`config.mk`:
```
export PLATFORM = asap7
export DESIGN_NAME = vga_timing_gen_flat
export DESIGN_NICKNAME = d
export VERILOG_FILES = /design/src/rtl/vga_timing_gen_if.sv /design/src/rtl/vga_timing_gen.sv /design/src/flat_wrapper.sv
export SDC_FILE = /design/constraint.sdc
export NUM_CORES = 1
export LEC_CHECK = 0
export ABC_AREA = 1
export ABC_CLOCK_PERIOD_IN_PS = 210
export BUFFER_PORTS_ARGS = -buffer_cell BUFx2_ASAP7_75t_R
export CORE_MARGIN = 2.5
export CORE_UTILIZATION = 33
export CORNER = BC
export DETAILED_ROUTE_END_ITERATION = 6
export GPL_ROUTABILITY_DRIVEN = 0
export SETUP_SLACK_MARGIN = 30.0
export SKIP_LAST_GASP = 1
export SYNTH_ARGS = -nofsm -noshare
export SYNTH_HDL_FRONTEND = slang
export SYNTH_SLANG_ARGS = --single-unit
export TNS_END_PERCENT = 100
```
`constraint.sdc`:
```
# times in ps, capacitances in fF
create_clock -name clk -period 210 [get_ports clk]
set_input_delay 21 -clock clk [delete_from_list [all_inputs] [get_ports clk]]
set_output_delay 21 -clock clk [all_outputs]
set_load 2 [all_outputs]
```
`src/rtl/vga_timing_gen_if.sv`:
```
// vga_timing_gen_if: raster scan bundle from the timing generator to the pixel colour stage
//   master: drives the scan (timing generator side)
//   slave : consumes the scan (colour/sprite stage, sync pins)
//   hpos/vpos    : current column/line counters
//   hsync/vsync  : sync pins, pipelined to line up with registered RGB
//   visible      : active-video flag, pipelined like the syncs
//   line_start   : one-clk pulse when hpos has just wrapped to 0
//   frame_start  : one-clk pulse when (hpos,vpos) has just wrapped to (0,0)
//   frame_count  : completed frames, wraps at 1024
interface vga_timing_gen_if;
    logic [9:0] hpos;
    logic [9:0] vpos;
    logic       hsync;
    logic       vsync;
    logic       visible;
    logic       line_start;
    logic       frame_start;
    logic [9:0] frame_count;

    modport master (
        output hpos, vpos, hsync, vsync, visible, line_start, frame_start, frame_count
    );

    modport slave (
        input hpos, vpos, hsync, vsync, visible, line_start, frame_start, frame_count
    );
endinterface

```
`src/rtl/vga_timing_gen.sv`:
```
// vga_timing_gen: VGA raster counters, sync/visible decode with alignment pipeline, frame bookkeeping
//   clk    : pixel-domain clock
//   rst_n  : synchronous active-low reset
//   en_i   : pixel advance enable; counters step only when high
//   vga_o  : scan outputs (see vga_timing_gen_if)
module vga_timing_gen #(
    parameter int H_DISPLAY   = 640,
    parameter int H_FRONT     = 16,
    parameter int H_SYNC      = 96,
    parameter int H_BACK      = 48,
    parameter int V_DISPLAY   = 480,
    parameter int V_BOTTOM    = 10,
    parameter int V_SYNC      = 2,
    parameter int V_TOP       = 33,
    parameter bit SYNC_ACTIVE = 1'b0,
    parameter int PIPE_DELAY  = 1
) (
    input  logic             clk,
    input  logic             rst_n,
    input  logic             en_i,
    vga_timing_gen_if.master vga_o
);
    localparam int H_TOTAL = H_DISPLAY + H_FRONT + H_SYNC + H_BACK;
    localparam int V_TOTAL = V_DISPLAY + V_BOTTOM + V_SYNC + V_TOP;
    localparam logic [9:0] H_LAST = 10'(H_TOTAL - 1);
    localparam logic [9:0] V_LAST = 10'(V_TOTAL - 1);
    // Decode bounds are 11 bits so a region ending exactly at 1024 still compares correctly.
    localparam logic [10:0] H_VIS    = 11'(H_DISPLAY);
    localparam logic [10:0] V_VIS    = 11'(V_DISPLAY);
    localparam logic [10:0] HS_START = 11'(H_DISPLAY + H_FRONT);
    localparam logic [10:0] HS_END   = 11'(H_DISPLAY + H_FRONT + H_SYNC);
    localparam logic [10:0] VS_START = 11'(V_DISPLAY + V_BOTTOM);
    localparam logic [10:0] VS_END   = 11'(V_DISPLAY + V_BOTTOM + V_SYNC);
    // Pipeline word is {hsync, vsync, visible}; idle means syncs inactive and blanked.
    localparam logic [2:0] PIPE_IDLE = {~SYNC_ACTIVE, ~SYNC_ACTIVE, 1'b0};

    logic [9:0]  hpos_q, hpos_d;
    logic [9:0]  vpos_q, vpos_d;
    logic [9:0]  frame_count_q, frame_count_d;
    logic        line_start_q, line_start_d;
    logic        frame_start_q, frame_start_d;
    logic        at_h_end, at_v_end;
    logic [10:0] h_ext, v_ext;
    logic        hs_raw, vs_raw, vis_raw;
    logic [2:0]  pipe_q [PIPE_DELAY];

    assign at_h_end = hpos_q == H_LAST;
    assign at_v_end = vpos_q == V_LAST;

    assign hpos_d        = !en_i ? hpos_q : at_h_end ? 10'd0 : hpos_q + 10'd1;
    assign vpos_d        = !(en_i && at_h_end) ? vpos_q : at_v_end ? 10'd0 : vpos_q + 10'd1;
    assign line_start_d  = en_i && at_h_end;
    assign frame_start_d = en_i && at_h_end && at_v_end;
    assign frame_count_d = frame_start_d ? frame_count_q + 10'd1 : frame_count_q;

    assign h_ext   = {1'b0, hpos_q};
    assign v_ext   = {1'b0, vpos_q};
    assign hs_raw  = (h_ext >= HS_START && h_ext < HS_END) ? SYNC_ACTIVE : ~SYNC_ACTIVE;
    assign vs_raw  = (v_ext >= VS_START && v_ext < VS_END) ? SYNC_ACTIVE : ~SYNC_ACTIVE;
    assign vis_raw = (h_ext < H_VIS) && (v_ext < V_VIS);

    // The decode pipeline shifts every clock, independent of en_i, so a held
    // position settles onto the outputs after PIPE_DELAY clocks.
    always_ff @(posedge clk) begin
        if (!rst_n) begin
            hpos_q        <= '0;
            vpos_q        <= '0;
            frame_count_q <= '0;
            line_start_q  <= 1'b0;
            frame_start_q <= 1'b0;
            for (int i = 0; i < PIPE_DELAY; i++) pipe_q[i] <= PIPE_IDLE;
        end else begin
            hpos_q        <= hpos_d;
            vpos_q        <= vpos_d;
            frame_count_q <= frame_count_d;
            line_start_q  <= line_start_d;
            frame_start_q <= frame_start_d;
            pipe_q[0]     <= {hs_raw, vs_raw, vis_raw};
            for (int i = 1; i < PIPE_DELAY; i++) pipe_q[i] <= pipe_q[i-1];
        end
    end

    assign vga_o.hpos        = hpos_q;
    assign vga_o.vpos        = vpos_q;
    assign vga_o.hsync       = pipe_q[PIPE_DELAY-1][2];
    assign vga_o.vsync       = pipe_q[PIPE_DELAY-1][1];
    assign vga_o.visible     = pipe_q[PIPE_DELAY-1][0];
    assign vga_o.line_start  = line_start_q;
    assign vga_o.frame_start = frame_start_q;
    assign vga_o.frame_count = frame_count_q;
endmodule

```
`src/flat_wrapper.sv`:
```
// flat-port wrapper written by rule: the top's interface ports become plain ports
module vga_timing_gen_flat 
#(
    parameter int H_DISPLAY   = 640,
    parameter int H_FRONT     = 16,
    parameter int H_SYNC      = 96,
    parameter int H_BACK      = 48,
    parameter int V_DISPLAY   = 480,
    parameter int V_BOTTOM    = 10,
    parameter int V_SYNC      = 2,
    parameter int V_TOP       = 33,
    parameter bit SYNC_ACTIVE = 1'b0,
    parameter int PIPE_DELAY  = 1
)
  (clk, rst_n, en_i, vga_o_hpos, vga_o_vpos, vga_o_hsync, vga_o_vsync, vga_o_visible, vga_o_line_start, vga_o_frame_start, vga_o_frame_count);
  vga_timing_gen_if vga_o_i ();
  input  logic clk;
  input  logic rst_n;
  input  logic en_i;
  output wire logic [$bits(vga_o_i.hpos)-1:0] vga_o_hpos;
  output wire logic [$bits(vga_o_i.vpos)-1:0] vga_o_vpos;
  output wire logic [$bits(vga_o_i.hsync)-1:0] vga_o_hsync;
  output wire logic [$bits(vga_o_i.vsync)-1:0] vga_o_vsync;
  output wire logic [$bits(vga_o_i.visible)-1:0] vga_o_visible;
  output wire logic [$bits(vga_o_i.line_start)-1:0] vga_o_line_start;
  output wire logic [$bits(vga_o_i.frame_start)-1:0] vga_o_frame_start;
  output wire logic [$bits(vga_o_i.frame_count)-1:0] vga_o_frame_count;
  assign vga_o_hpos = vga_o_i.hpos;
  assign vga_o_vpos = vga_o_i.vpos;
  assign vga_o_hsync = vga_o_i.hsync;
  assign vga_o_vsync = vga_o_i.vsync;
  assign vga_o_visible = vga_o_i.visible;
  assign vga_o_line_start = vga_o_i.line_start;
  assign vga_o_frame_start = vga_o_i.frame_start;
  assign vga_o_frame_count = vga_o_i.frame_count;
  vga_timing_gen #(.H_DISPLAY(H_DISPLAY), .H_FRONT(H_FRONT), .H_SYNC(H_SYNC), .H_BACK(H_BACK), .V_DISPLAY(V_DISPLAY), .V_BOTTOM(V_BOTTOM), .V_SYNC(V_SYNC), .V_TOP(V_TOP), .SYNC_ACTIVE(SYNC_ACTIVE), .PIPE_DELAY(PIPE_DELAY)) u_core (.clk(clk), .rst_n(rst_n), .en_i(en_i), .vga_o(vga_o_i));
endmodule
```
# Word level (Yosys, flattened, before mapping)
# Memories as Yosys holds them, arrays and structs flattened.
# Index checks and enable logic that the tools add are counted.
# word_totals
mem_count	1
ramBits	3
ff_bits	32
# classes
n_eq_ne	2
addsub	3
mux	8
n_lt_le_gt_ge	6
n_reduce_logical	6
# memory_table
name	words	word_bits	read_ports	rd_ports_with_merged_regs	wr	line	text
u_core.pipe_q	1	3	1	0	1	vga_timing_gen.sv:45	logic [2:0] pipe_q [PIPE_DELAY];
# op_table
operator	n
adder 10 x 1 -> 10 bit, second input constant	3
equality test 10 bit, second input constant	2
< comparator 10 bit, second input constant	2
< comparator 10 x 9 -> 1 bit, second input constant	2
2-to-1 mux 10 bit	2
>= comparator 10 bit, second input constant	1
>= comparator 10 x 9 -> 1 bit, second input constant	1
logical AND 1 bit	5
2-to-1 mux 1 bit	5
2-to-1 mux 3 bit	1
OR reduction 3 bit	1

# Depth between registers and ports, before layout
# Gate-level depths: netlist (run 1).
# depth
depth_word	4
ltp_mapped	8
depth_no_buf	8

# Worst setup path after synthesis (run 1)
# No wires, ideal clock.
# synth_path
path_kind	register to register
from	register u_core.hpos_q[0], in the netlist u_core.vga_o.hpos[0]
to	register u_core.frame_count_q[4], in the netlist u_core.vga_o.frame_count[4]
arrival_ps	163.9
path_buffers	0
period_less_slack_ps	179.0
setup_ps	15.1
stages_incl_launch_ff	8
slack_ps	31.0
cell_sequence	DFFHQNx1 -> NOR2x2 -> NAND2x2 -> NOR2x2 -> NAND2x2 -> NOR2x2 -> AO21x2 -> NOR2x2
# synth_via
elab_chain_len	3
# synth_lines
element	line	text
start: declaration	vga_timing_gen.sv:37	logic [9:0] hpos_q, hpos_d;
start signal: assignment	vga_timing_gen.sv:73	hpos_q <= hpos_d;
equality test 10 bit	vga_timing_gen.sv:47	assign at_h_end = hpos_q == H_LAST;
logical AND 1 bit (2 in a row)	vga_timing_gen.sv:53	assign frame_start_d = en_i && at_h_end && at_v_end;
end signal: assignment	vga_timing_gen.sv:75	frame_count_q <= frame_count_d;
end: declaration	vga_timing_gen.sv:39	logic [9:0] frame_count_q, frame_count_d;
# Every way passes these cells.
# A chain may end at the register's enable or synchronous reset.

# Worst setup path in the final report (run 1)
# layout_path
from	register u_core.vpos_q[1], in the netlist u_core.vga_o.vpos[1]
to	register u_core.frame_count_q[4], in the netlist u_core.vga_o.frame_count[4]
# layout_via
elab_chain_len	2
# layout_lines
element	line	text
start: declaration	vga_timing_gen.sv:38	logic [9:0] vpos_q, vpos_d;
start signal: assignment	vga_timing_gen.sv:74	vpos_q <= vpos_d;
equality test 10 bit	vga_timing_gen.sv:48	assign at_v_end = vpos_q == V_LAST;
logical AND 1 bit	vga_timing_gen.sv:53	
# Every way passes these cells.

==> key figures, run 1 <==
Outcome
  • Status: finished, final reports clean

Floorplan
  • Effective utilization at floorplan: 0.339
  • Die area: 215 um2
  • Die Ht: 14.7 um
  • IO Pins: 38
  • Core area: slightly above 90 um2
  • Die W: 14.7 um
  • Site Rows: 35

Setup path
  • Critical path type: flop to flop
  • Critical path capture point type: flop
  • R2r setup slk: roughly 37 ps
  • CP required: between 200 and 250 ps
  • Critical path startpoint: u_core.vga_o.vpos[1]
  • CP arrival: 205 ps
  • Critical Path Source Type: flop
  • Critical Path Fanout Max: 5
  • Worst reg2reg startpoint: u_core.vga_o.vpos[1]

Drt
  • Drt wl/cell: between 1.5 and 2 um
  • Drt pass-1 iters: 3
  • DR DRC count: 0
  • DR vias/cell: around 5.4
  • Final wirelength: just over 600 um
  • First DRT Iteration DRCs: 32
  • Vias: between 2,000 and 2,500
  • ANT nets after route: 0

Synth
  • Mapped Cells: 250
  • Synthesis warning total: 1
  • Synth area leaders: DFFHQNx1 33%, NOR2x1 9.4%, NAND2x1 6.8%, NAND2x2 6.1%, NOR2x2 6.1%
  • Post-synthesis sequential element count: 35
  • Primary FF master, synth: DFFHQNx1
  • Seq/Total Area, Yosys: 0.331
  • Mapped cell area: 30.8 um2
  • Cell variety after synth: 28
  • Synth area leader: DFFHQNx1
  • Most instantiated cells after synthesis: 42 x INVx1, 35 x DFFHQNx1, 33 x NOR2x1
  • Syn_nets: ~250
  • Synth Area per Inst: 0.123 um2
  • Share of the synthesized area in the top cell type: 0.331
  • Cell with the most instances after synthesis: INVx1
  • Async S/R FF share, synth: 0

Global routing
  • Largest net degree at the start of global routing: 15
  • Global route total overflow: 0
  • Vias in the first global route: approximately 2,000
  • Global router's overall resource usage: 0.0356
  • First-pass GRT wire length: 970 um

Clock tree
  • Root Buffer: BUFx2
  • Clock sinks: 35
  • Clk slew on worst S/H paths: roughly 25 ps
  • CTS tree: built
  • Clock Latency Late Sink: 39 ps
  • Num CTS Buffers: 5
  • H-tree Lvls: 2
  • Longest Clk Path Bufs: 2

STA
  • Total negative slack: 0 ps
  • Worst rel slew slack: 0.827
  • Final setup vio count: 0
  • Max Slew Vio Count: 0
  • RSZ-0062 raised after global routing: true
  • FMAX: just under 6 GHz
  • Worst slew pin tran: roughly 55 ps
  • Crit share post-route: 0.823
  • Fin crit period: 173 ps
  • Worst Clk Skew: ~3 ps
  • Fin. Hold Viols: 0

Cells and area
  • Share of layout cells above drive strength 1: 0.416
  • Fillcell total: between 400 and 500
  • Ant diodes: 0
  • Final #Nets: 310
  • Synthesis-to-layout area growth: 22.2%
  • Non-filler cells, final: 378

Power and ir drop
  • Power Total: around 0.43 mW
  • Peak supply drop: 2860 uV
  • PD cells: 11,400 nW/um2
  • P_leak: 23.5 nW

Min path
  • Worst min path class: primary input to flop
  • Hold Startpoint: rst_n

Flow run
  • Max cap viols: 0

Placement
  • Hpwl dp: 502 um
  • Number of buffers added on ports: 37
  • Placed cell count: 356
## path summary, 6_finish.rpt
check / to / cells past startpoint
setup / recovery: u_core.vga_o.frame_count[4] / 6
hold / removal: u_core.vga_o.hpos[3] / 2
setup reg to reg: u_core.vga_o.frame_count[4] / 6
hold reg to reg: u_core.vga_o.frame_count[8] / 1
## routing by layer
metal | part of all wire | wire length, um | GRT usage
M2 | 0.41 | 254 | 0.0736
M3 | 0.45 | 278 | 0.0678
M4 | 0.090 | 55 | 0.0216
M5 | 0.041 | 25 | 0.0111
M6 | 0 | 0 | 0
M7 | 0 | 0 | 0
## stage by stage
| step | hold WS [ps] | utilization | instance area, um2 | setup WS (ps) |
|---|---|---|---|---|
| final | 6.38 | 0.415 | 37.7 | 37.1 |
| after global placement | 36.1 | 0.391 | 35.5 | 23.7 |
| after floorplan | 29.4 | - | 30.8 | 31.0 |
| after detailed placement | 36.5 | 0.391 | 35.5 | 22.9 |
| after CTS | 6.22 | 0.399 | 36.2 | 30.4 |
| after global routing | 5.52 | 0.415 | 37.7 | 28.5 |
## sequential cells by signal (all words and copies together), names as in the netlist
register                  count
u_core.vga_o.line_start       1
u_core.vga_o.hpos            10
u_core.pipe_q                 3
u_core.vga_o.vpos            10
u_core.vga_o.frame_count     10
u_core.vga_o.frame_start      1
## power by group
part / internal [mW] / leakage [nW] / total, mW / switching [mW]
registers: 0.251 / 5.89 / 0.254 / 0.00243
logic: 0.00975 / 17.2 / 0.0274 / 0.0176
clock network: 0.0610 / 0.435 / 0.149 / 0.0876
total: 0.322 / 23.5 / 0.429 / 0.108
## cell type report
class | instances | area, um2 | share of cell area
inverter | 52 | 2.48 | 0.0658
multi-input combinational | 160 | 18.1 | 0.481
timing repair buffer | 53 | 4.10 | 0.109
sequential | 35 | 10.3 | 0.273
clock buffer | 8 | 0.671 | 0.0178
tap | 70 | 2.04 | 0.0542
## cell families after synthesis
group           Yosys count  synth area share
xor+xnor                  4            0.0208
buf+inv                  55            0.0875
flops                    35             0.331
simple gates            119             0.428
compound gates           37             0.133
## worst max-delay path, stage by stage, from the launching register on
cell      delay, ps
DFFHQNx2         57
NAND2x2          18
NOR2x2           13
NAND3x1          24
NOR2x2           21
AO21x2           24
NOR2x2            7
## cell usage in the layout (no fill, tap or decap), drive strengths merged, types with 2 or more instances in the layout
cell	netlist	layout
AND2	7	7
AND3	9	9
AO21	7	7
AOI21	9	9
BUF	3	61
DFFHQN	35	35
INV	52	52
NAND2	37	37
NAND3	9	9
NOR2	46	46
NOR3	5	5
OA21	6	6
OA211	2	2
OAI21	12	12
OR4	2	2
XOR2	4	4
## timing repair
action	in CTS	in global routing
setup buffers	0	14
pin swaps	0	9
endpoints found under the setup margin	4	18
resized for setup	3	5
hold buffers	0	0
(Power assumes the default switching activity.)
==> run 2, diff against run 1 <==
--- a/config.mk
+++ b/config.mk
@@ -5,8 +5,8 @@
 export SDC_FILE = /design/constraint.sdc
 export NUM_CORES = 1
 export LEC_CHECK = 0
-export ABC_AREA = 1
-export ABC_CLOCK_PERIOD_IN_PS = 210
+export ABC_AREA = 0
+export ABC_CLOCK_PERIOD_IN_PS = 180
 export BUFFER_PORTS_ARGS = -buffer_cell BUFx2_ASAP7_75t_R
 export CORE_MARGIN = 2.5
 export CORE_UTILIZATION = 33
==> constraint.sdc (replaced) <==
# times in ps, capacitances in fF
create_clock -name clk -period 180 [get_ports clk]
set_input_delay 18 -clock clk [delete_from_list [all_inputs] [get_ports clk]]
set_output_delay 18 -clock clk [all_outputs]
set_load 2 [all_outputs]
==> run 2 against run 1 <==
The flow now finishes with violations (negative setup slack). Via count is 3.5% higher. Worst hold slack better by 0.52 ps. Clock power is 15% higher. Final area is 3.5% lower. Sequential share of layout area up 0.94 points. Clock-buffer cell count did not move. Flip-flop and latch count unchanged.
==> key figures, run 2 <==
Cells and area
  • Commonest non-fill, non-tap cell in the layout: BUFx3 (was BUFx2)
  • Ant diodes: 0 (unchanged)
  • Final #Nets: 300 (was 310)
  • Commonest non-fill, non-tap cells in the layout: 48 x BUFx3, 36 x BUFx2, 32 x INVx1 (was 43 x BUFx2, 42 x INVx1, 32 x NOR2x1)
  • Share of layout cells above drive strength 1: 0.500 (was 0.416)
  • Non-filler cells, final: 362 (was 378)
  • Synthesis-to-layout area growth: 40.1% (was 22.2%)
  • Post-layout util: 0.478 (was 0.415)

Drt
  • Wire length on M3: 290 um (was 278 um)
  • Final wirelength: 608 um (was 613 um)
  • Drt wl/cell: 1.68 um (was 1.62 um)
  • M2 wire length: 237 um (was 254 um)
  • DR vias/cell: 5.85 (was 5.41)
  • Vias: 2,117 (was 2,046)
  • M4 WL post-DR: 56 um (was 55 um)
  • Drt pass-1 iters: 3 (unchanged)
  • First DRT Iteration DRCs: 82 (was 32)
  • ANT nets after route: 0 (unchanged)
  • DR DRC count: 0 (unchanged)

Setup path
  • CP peak stage delay: 41 ps (was 57 ps)
  • Reg2reg end: u_core.vga_o.vpos[8] (was u_core.vga_o.frame_count[4])
  • Most common cell type on the critical path: OR5x1 (was NOR2x2)
  • CP required: 211 ps (was 242 ps)
  • R2r setup slk: -7 ps (was 37 ps)
  • CP delay by family, top: simple AND/OR/NAND/NOR gates (unchanged)
  • Critical path buffer and inverter count: 1 (was 0)
  • Crit-path cells: OR2x2 > OR5x1 > BUFx6f > OR5x1 > OAI21x1 > OA211x2 (was NAND2x2 > NOR2x2 > NAND3x1 > NOR2x2 > AO21x2 > NOR2x2)
  • Critical path capture point type: flop (unchanged)
  • R2R depth: 6 (unchanged)
  • Critical path type: flop to flop (unchanged)
  • Critical Path Source Type: flop (unchanged)
  • CP arrival: 217 ps (was 205 ps)
  • Worst reg2reg startpoint: u_core.vga_o.hpos[4] (was u_core.vga_o.vpos[1])
  • Critical Path Fanout Max: 6 (was 5)
  • Critical Path Slowest Stage Cell: DFFHQNx1 (was DFFHQNx2)

Floorplan
  • Core area: 76.0 um2 (was 90.8 um2)
  • Site Rows: 32 (was 35)
  • Die area: 192 um2 (was 215 um2)
  • IO Pins: 38 (unchanged)
  • Die W: 13.9 um (was 14.7 um)
  • Effective utilization at floorplan: 0.341 (was 0.339)
  • Die Ht: 13.9 um (was 14.7 um)

STA
  • Worst rel slew slack: 0.784 (was 0.827)
  • Final setup vio count: 7 (was 0)
  • FMAX: 5.36 GHz (was 5.79 GHz)
  • Max Slew Vio Count: 0 (unchanged)
  • Final setup margin: -6.64 ps (was 37.1 ps)
  • Worst slew pin tran: 69.0 ps (was 55.2 ps)
  • Fin crit period: 187 ps (was 173 ps)
  • Total negative slack: -25.9 ps (was 0 ps)
  • RSZ-0062 raised after global routing: true (unchanged)
  • Worst Clk Skew: 3.40 ps (was 3.08 ps)
  • Fin. Hold Viols: 0 (unchanged)
  • Crit share post-route: 1.04 (was 0.823)

Synth
  • Mapped Cells: 207 (was 250)
  • Primary FF master, synth: DFFHQNx1 (unchanged)
  • Synth area leaders: DFFHQNx1 39%, INVx1 6.6%, AND4x1 4.7%, AND3x1 4.0%, XNOR2x1 4.0% (was DFFHQNx1 33%, NOR2x1 9.4%, NAND2x1 6.8%, NAND2x2 6.1%, NOR2x2 6.1%)
  • Syn_nets: 210 (was 253)
  • Synthesis warning total: 1 (unchanged)
  • Most instantiated cells after synthesis: 39 x INVx1, 35 x DFFHQNx1, 12 x AND3x1, 12 x AND4x1, 11 x OR3x1 (was 42 x INVx1, 35 x DFFHQNx1, 33 x NOR2x1)
  • Share of the synthesized area in the top cell type: 0.393 (was 0.331)
  • Synth Area per Inst: 0.125 um2 (was 0.123 um2)
  • Xor-xnor portion of the synthesized cell area: 0.0528 (was 0.0208)
  • Mapped cell area: 26.0 um2 (was 30.8 um2)
  • Seq/Total Area, Yosys: 0.393 (was 0.331)
  • Cell with the most instances after synthesis: INVx1 (unchanged)
  • Largest family of logic cells by synthesized area: simple AND/OR/NAND/NOR gates (unchanged)
  • Post-synthesis sequential element count: 35 (unchanged)
  • Cell variety after synth: 29 (was 28)
  • Post-synthesis simple-gate area fraction: 0.335 (was 0.428)
  • Compound-Gate Fraction of Synth Area: 0.122 (was 0.133)
  • Synth area leader: DFFHQNx1 (unchanged)
  • Async S/R FF share, synth: 0 (unchanged)
  • Adder-Cell Fraction of Synth Area: 0 (unchanged)

Power and ir drop
  • Power Total: 0.491 mW (was 0.429 mW)
  • PD cells: 13,500 nW/um2 (was 11,400 nW/um2)
  • P_leak: 28.6 nW (was 23.5 nW)
  • Peak supply drop: 4050 uV (was 2860 uV)

Min path
  • Worst hold path depth: 3 (was 2)
  • Hold Startpoint: en_i (was rst_n)
  • Worst min path class: primary input to flop (unchanged)
  • Hold Path End: u_core.vga_o.hpos[1] (was u_core.vga_o.hpos[3])

Clock tree
  • Clock sinks: 35 (unchanged)
  • Clock Latency Late Sink: 38 ps (was 39 ps)
  • Longest Clk Path Bufs: 2 (unchanged)
  • Num CTS Buffers: 5 (unchanged)
  • Clk slew on worst S/H paths: 25 ps (about the same)
  • H-tree Lvls: 2 (unchanged)
  • CTS tree: built (unchanged)
  • Root Buffer: BUFx2 (unchanged)

Outcome
  • Failing checks: negative setup slack
  • Status: complete, but fails checks (was finished, final reports clean)

Placement
  • Hpwl dp: 480 um (was 502 um)
  • Placed cell count: 337 (was 356)
  • Place WS: -13.4 ps (was 22.9 ps)
  • Number of buffers added on ports: 37 (unchanged)

Global routing
  • Global router's overall resource usage: 0.0380 (was 0.0356)
  • First-pass GRT wire length: 960 um (was 970 um)
  • Vias in the first global route: 2,045 (was 1,951)
  • Largest net degree at the start of global routing: 25 (was 15)
  • Global route total overflow: 0 (unchanged)

Flow run
  • Max cap viols: 0 (unchanged)
run 2: cell families (layout without fill, tap and decap cells):
logic type / Yosys count / count (layout)
compound gates: 26 / 26
xor+xnor: 8 / 8
buf+inv: 49 / 140
flops: 35 / 35
simple gates: 89 / 89
run 2: layout make-up:
type	count	area (um2)
fillers	427	39.7
multi-input cells	123	13.3
flip-flops and latches	35	10.3
repair buffers	91	8.28
inverters	41	1.95
well taps	64	1.87
clock buffers	8	0.671
run 2: worst max path at each step:
stage	from	to	depth (start not counted)
2_1_floorplan	u_core.vga_o.hpos[3]	u_core.vga_o.vpos[8]	6
3_3_place_gp	u_core.vga_o.hpos[3]	u_core.vga_o.vpos[8]	6
3_5_place_dp	u_core.vga_o.hpos[3]	u_core.vga_o.vpos[8]	6
4_1_cts	u_core.vga_o.hpos[4]	u_core.vga_o.vpos[8]	6
5_1_grt	u_core.vga_o.hpos[4]	u_core.vga_o.vpos[9]	6
6_report	u_core.vga_o.hpos[4]	u_core.vga_o.vpos[8]	6
run 2: routing by layer:
layer	vias up	global-route usage	part of all wire
M1	882	-	-
M2	1117	0.0791	0.39
M4	28	0.0189	0.092
M3	90	0.0748	0.48
M7	-	0	0
M5	0	0.0122	0.038
M6	0	0	0
run 2: metrics by stage:
stage | hold WS, ps | area (um2)
after CTS | 6.05 | 34.8
after floorplan | 32.6 | 26.1
after global routing | 6.44 | 36.4
after global placement | 49.0 | 33.3
after detailed placement | 49.5 | 33.3
final | 6.90 | 36.4
run 2: worst min-delay path, delay by kind of cell:
family / cells / cell delay (ps)
compound gates: 1 / 15
buf+inv: 1 / 13
simple gates: 1 / 12
run 2: where the power goes:
part | switching, mW | internal [mW] | total (mW)
Combinational | 0.0125 | 0.0124 | 0.0250
Clock | 0.101 | 0.0711 | 0.172
Sequential | 0.00128 | 0.293 | 0.294
run 2: repair_timing:
item / in CTS / in global routing
resized for setup: 3 / 27
setup buffers: 8 / 9
setup endpoints to repair: 29 / 42
hold buffers: 0 / 0
pin swaps: 22 / 3
==> run 3, diff against run 2 <==
--- a/config.mk
+++ b/config.mk
@@ -9,10 +9,11 @@
 export ABC_CLOCK_PERIOD_IN_PS = 180
 export BUFFER_PORTS_ARGS = -buffer_cell BUFx2_ASAP7_75t_R
 export CORE_MARGIN = 2.5
-export CORE_UTILIZATION = 33
+export CORE_UTILIZATION = 55
 export CORNER = BC
 export DETAILED_ROUTE_END_ITERATION = 6
 export GPL_ROUTABILITY_DRIVEN = 0
+export PLACE_DENSITY = 0.8
 export SETUP_SLACK_MARGIN = 30.0
 export SKIP_LAST_GASP = 1
 export SYNTH_ARGS = -nofsm -noshare
==> run 3 against run 2 <==
The flow still finishes with violations (negative setup slack). Clock skew fell by 0.48 ps. Total power down 1.1%. Register-to-register slack better by 3 ps. First-iteration DRC count shrank 2.4%. Combinational power fell by 9.2%. Sequential power about the same. Sequential share of layout area up 0.90 points. Final area down 3.0%. Global-route usage rose by 1.5 points. Via count is 7.1% higher. Wire length is 0.82% higher. Maximum frequency up 1.6%. Critical endpoint unchanged. Largest power group unchanged.
==> key figures, run 3 (synthesis results as in run 2) <==
STA
  • Max Slew Vio Count: 0 (unchanged)
  • Final setup margin: -3.70 ps (was -6.64 ps)
  • Worst slew pin tran: 94.7 ps (was 69.0 ps)
  • Crit share post-route: 1.02 (was 1.04)
  • RSZ-0062 raised after global routing: true (unchanged)
  • FMAX: 5.44 GHz (was 5.36 GHz)
  • Worst rel slew slack: 0.704 (was 0.784)
  • Final setup vio count: 2 (was 7)
  • Worst Clk Skew: 2.92 ps (was 3.40 ps)
  • Fin crit period: 184 ps (was 187 ps)
  • Hold Slack: 18.5 ps (was 6.90 ps)
  • Fin. Hold Viols: 0 (unchanged)

Power and ir drop
  • Switching share of power: 0.228 (was 0.233)
  • P_int: 0.375 mW (was 0.377 mW)
  • Seq pwr share: 0.608 (was 0.599)
  • Peak supply drop: 3380 uV (was 4050 uV)
  • Logic pwr share: 0.047 (was 0.051)
  • Sw Pwr: 0.111 mW (was 0.115 mW)
  • PD cells: 13,800 nW/um2 (was 13,500 nW/um2)
  • Power Total: 0.486 mW (was 0.491 mW)
  • Power share of the clock group: 0.345 (was 0.350)
  • P_leak: 26.9 nW (was 28.6 nW)

Cells and area
  • Final #Nets: 298 (was 300)
  • Synthesis-to-layout area growth: 36.0% (was 40.1%)
  • Share of layout cells above drive strength 1: 0.507 (was 0.500)
  • Ant diodes: 0 (unchanged)
  • Commonest non-fill, non-tap cell in the layout: BUFx3 (unchanged)
  • Commonest non-fill, non-tap cells in the layout: 53 x BUFx3, 37 x BUFx2, 31 x INVx1 (was 48 x BUFx3, 36 x BUFx2, 32 x INVx1)

Outcome
  • Status: complete, but fails checks (unchanged)
  • Failing checks: negative setup slack (unchanged)

Global routing
  • Global router's overall resource usage: 0.0528 (was 0.0380)
  • GRT busiest layer: M3 (was M2)
  • GR Util M2: 0.101 (was 0.0791)
  • GRT M4 Usage: 0.0307 (was 0.0189)
  • Global route total overflow: 0 (unchanged)
  • Vias in the first global route: 2,076 (was 2,045)
  • First-pass GRT wire length: 958 um (was 960 um)
  • M3 Resource Use GR: 0.111 (was 0.0748)
  • Largest net degree at the start of global routing: 34 (was 25)

Setup path
  • Critical Path Source Type: flop (unchanged)
  • Crit-path cells: NAND2x2 > OR4x2 > OR5x1 > OAI21x1 > OA211x2 (was OR2x2 > OR5x1 > BUFx6f > OR5x1 > OAI21x1 > OA211x2)
  • Critical Path Fanout Max: 6 (unchanged)
  • Critical path type: flop to flop (unchanged)
  • CP required: 211 ps (about the same)
  • Critical Path Slowest Stage Cell: DFFHQNx2 (was DFFHQNx1)
  • R2r setup slk: -4 ps (was -7 ps)
  • Critical path buffer and inverter count: 0 (was 1)
  • CP arrival: 215 ps (was 217 ps)
  • CP delay by family, top: simple AND/OR/NAND/NOR gates (unchanged)
  • Critical path capture point type: flop (unchanged)
  • CP peak stage delay: 48 ps (was 41 ps)

Flow run
  • Max cap viols: 0 (unchanged)

Clock tree
  • Longest Clk Path Bufs: 2 (unchanged)
  • CTS tree: built (unchanged)
  • H-tree Lvls: 2 (unchanged)
  • Clock Latency Late Sink: 38 ps (about the same)
  • Clk slew on worst S/H paths: 24 ps (was 25 ps)
  • Root Buffer: BUFx2 (unchanged)
  • Clock sinks: 35 (unchanged)
  • Hold_buf cts: 0 (unchanged)
  • Num CTS Buffers: 5 (unchanged)

Drt
  • Vias: 2,268 (was 2,117)
  • Drt wl/cell: 1.78 um (was 1.68 um)
  • DR vias/cell: 6.59 (was 5.85)
  • First DRT Iteration DRCs: 80 (was 82)
  • Drt pass-1 iters: 4 (was 3)
  • Final wirelength: 613 um (was 608 um)
  • DR DRC count: 0 (unchanged)
  • ANT nets after route: 0 (unchanged)

Floorplan
  • Core area: 44.1 um2 (was 76.0 um2)
  • Die Ht: 11.9 um (was 13.9 um)
  • Die area: 141 um2 (was 192 um2)
  • IO Pins: 38 (unchanged)
  • Effective utilization at floorplan: 0.589 (was 0.341)
  • Die W: 11.9 um (was 13.9 um)
  • Site Rows: 24 (was 32)

Min path
  • Worst min path class: primary input to flop (unchanged)

Placement
  • Number of buffers added on ports: 37 (unchanged)
  • Hpwl dp: 454 um (was 480 um)
## run 3: worst paths after layout
check | cells after the start | start | end
worst min-delay path | 2 | rst_n | u_core.vga_o.frame_start
worst max-delay path | 5 | u_core.vga_o.hpos[6] | u_core.vga_o.vpos[8]
worst max register to register | 5 | u_core.vga_o.hpos[6] | u_core.vga_o.vpos[8]
worst min register to register | 2 | u_core.vga_o.frame_count[9] | u_core.vga_o.frame_count[9]
## run 3: per-stage QoR
step                      cell area, um2  setup WS, ps   util  std cells  TNS (ps)
final                               35.3         -3.70  0.800        344     -6.60
after global routing                35.3         -6.80  0.800        344     -19.6
after CTS                           34.0         -4.20  0.771        334     -24.8
after detailed placement            32.6         -14.3  0.740        320      -123
after global placement              32.6         -11.9  0.740        320     -89.9
after floorplan                     26.1         -17.4      -        207      -133
## run 3: cell type report
type | count | area [um2]
inverters | 41 | 1.97
fillers | 213 | 8.81
repair buffers | 87 | 7.33
flip-flops and latches | 35 | 10.3
well taps | 48 | 1.40
clock buffers | 8 | 0.671
multi-input cells | 125 | 13.6
## run 3: what timing repair did
| action | 4_1_cts | 5_1_grt |
|---|---|---|
| gates cloned | 2 | 0 |
| setup endpoints to repair | 29 | 37 |
| resized for setup | 4 | 19 |
| endpoints found under the hold margin | 0 | 0 |
| setup buffers | 4 | 10 |
| pin swaps | 19 | 14 |
## run 3: power groups by stage
| stage | clock [mW] | combinational (mW) | sequential [mW] |
|---|---|---|---|
| 3_5_place_dp | 0 | 0.0204 | 0.307 |
| 3_3_place_gp | 0 | 0.0201 | 0.307 |
| 4_1_cts | 0.168 | 0.0222 | 0.295 |
| 6_report | 0.168 | 0.0227 | 0.295 |
| 2_1_floorplan | 0 | 0.0140 | 0.307 |
| 5_1_grt | 0.177 | 0.0238 | 0.296 |
## run 3: layer usage
metal | wire length, um | up-vias
M1 | - | 884
M2 | 204 | 1218
M3 | 313 | 142
M4 | 78 | 24
M5 | 15 | 0
M6 | 0 | 0
M7 | 0 | -
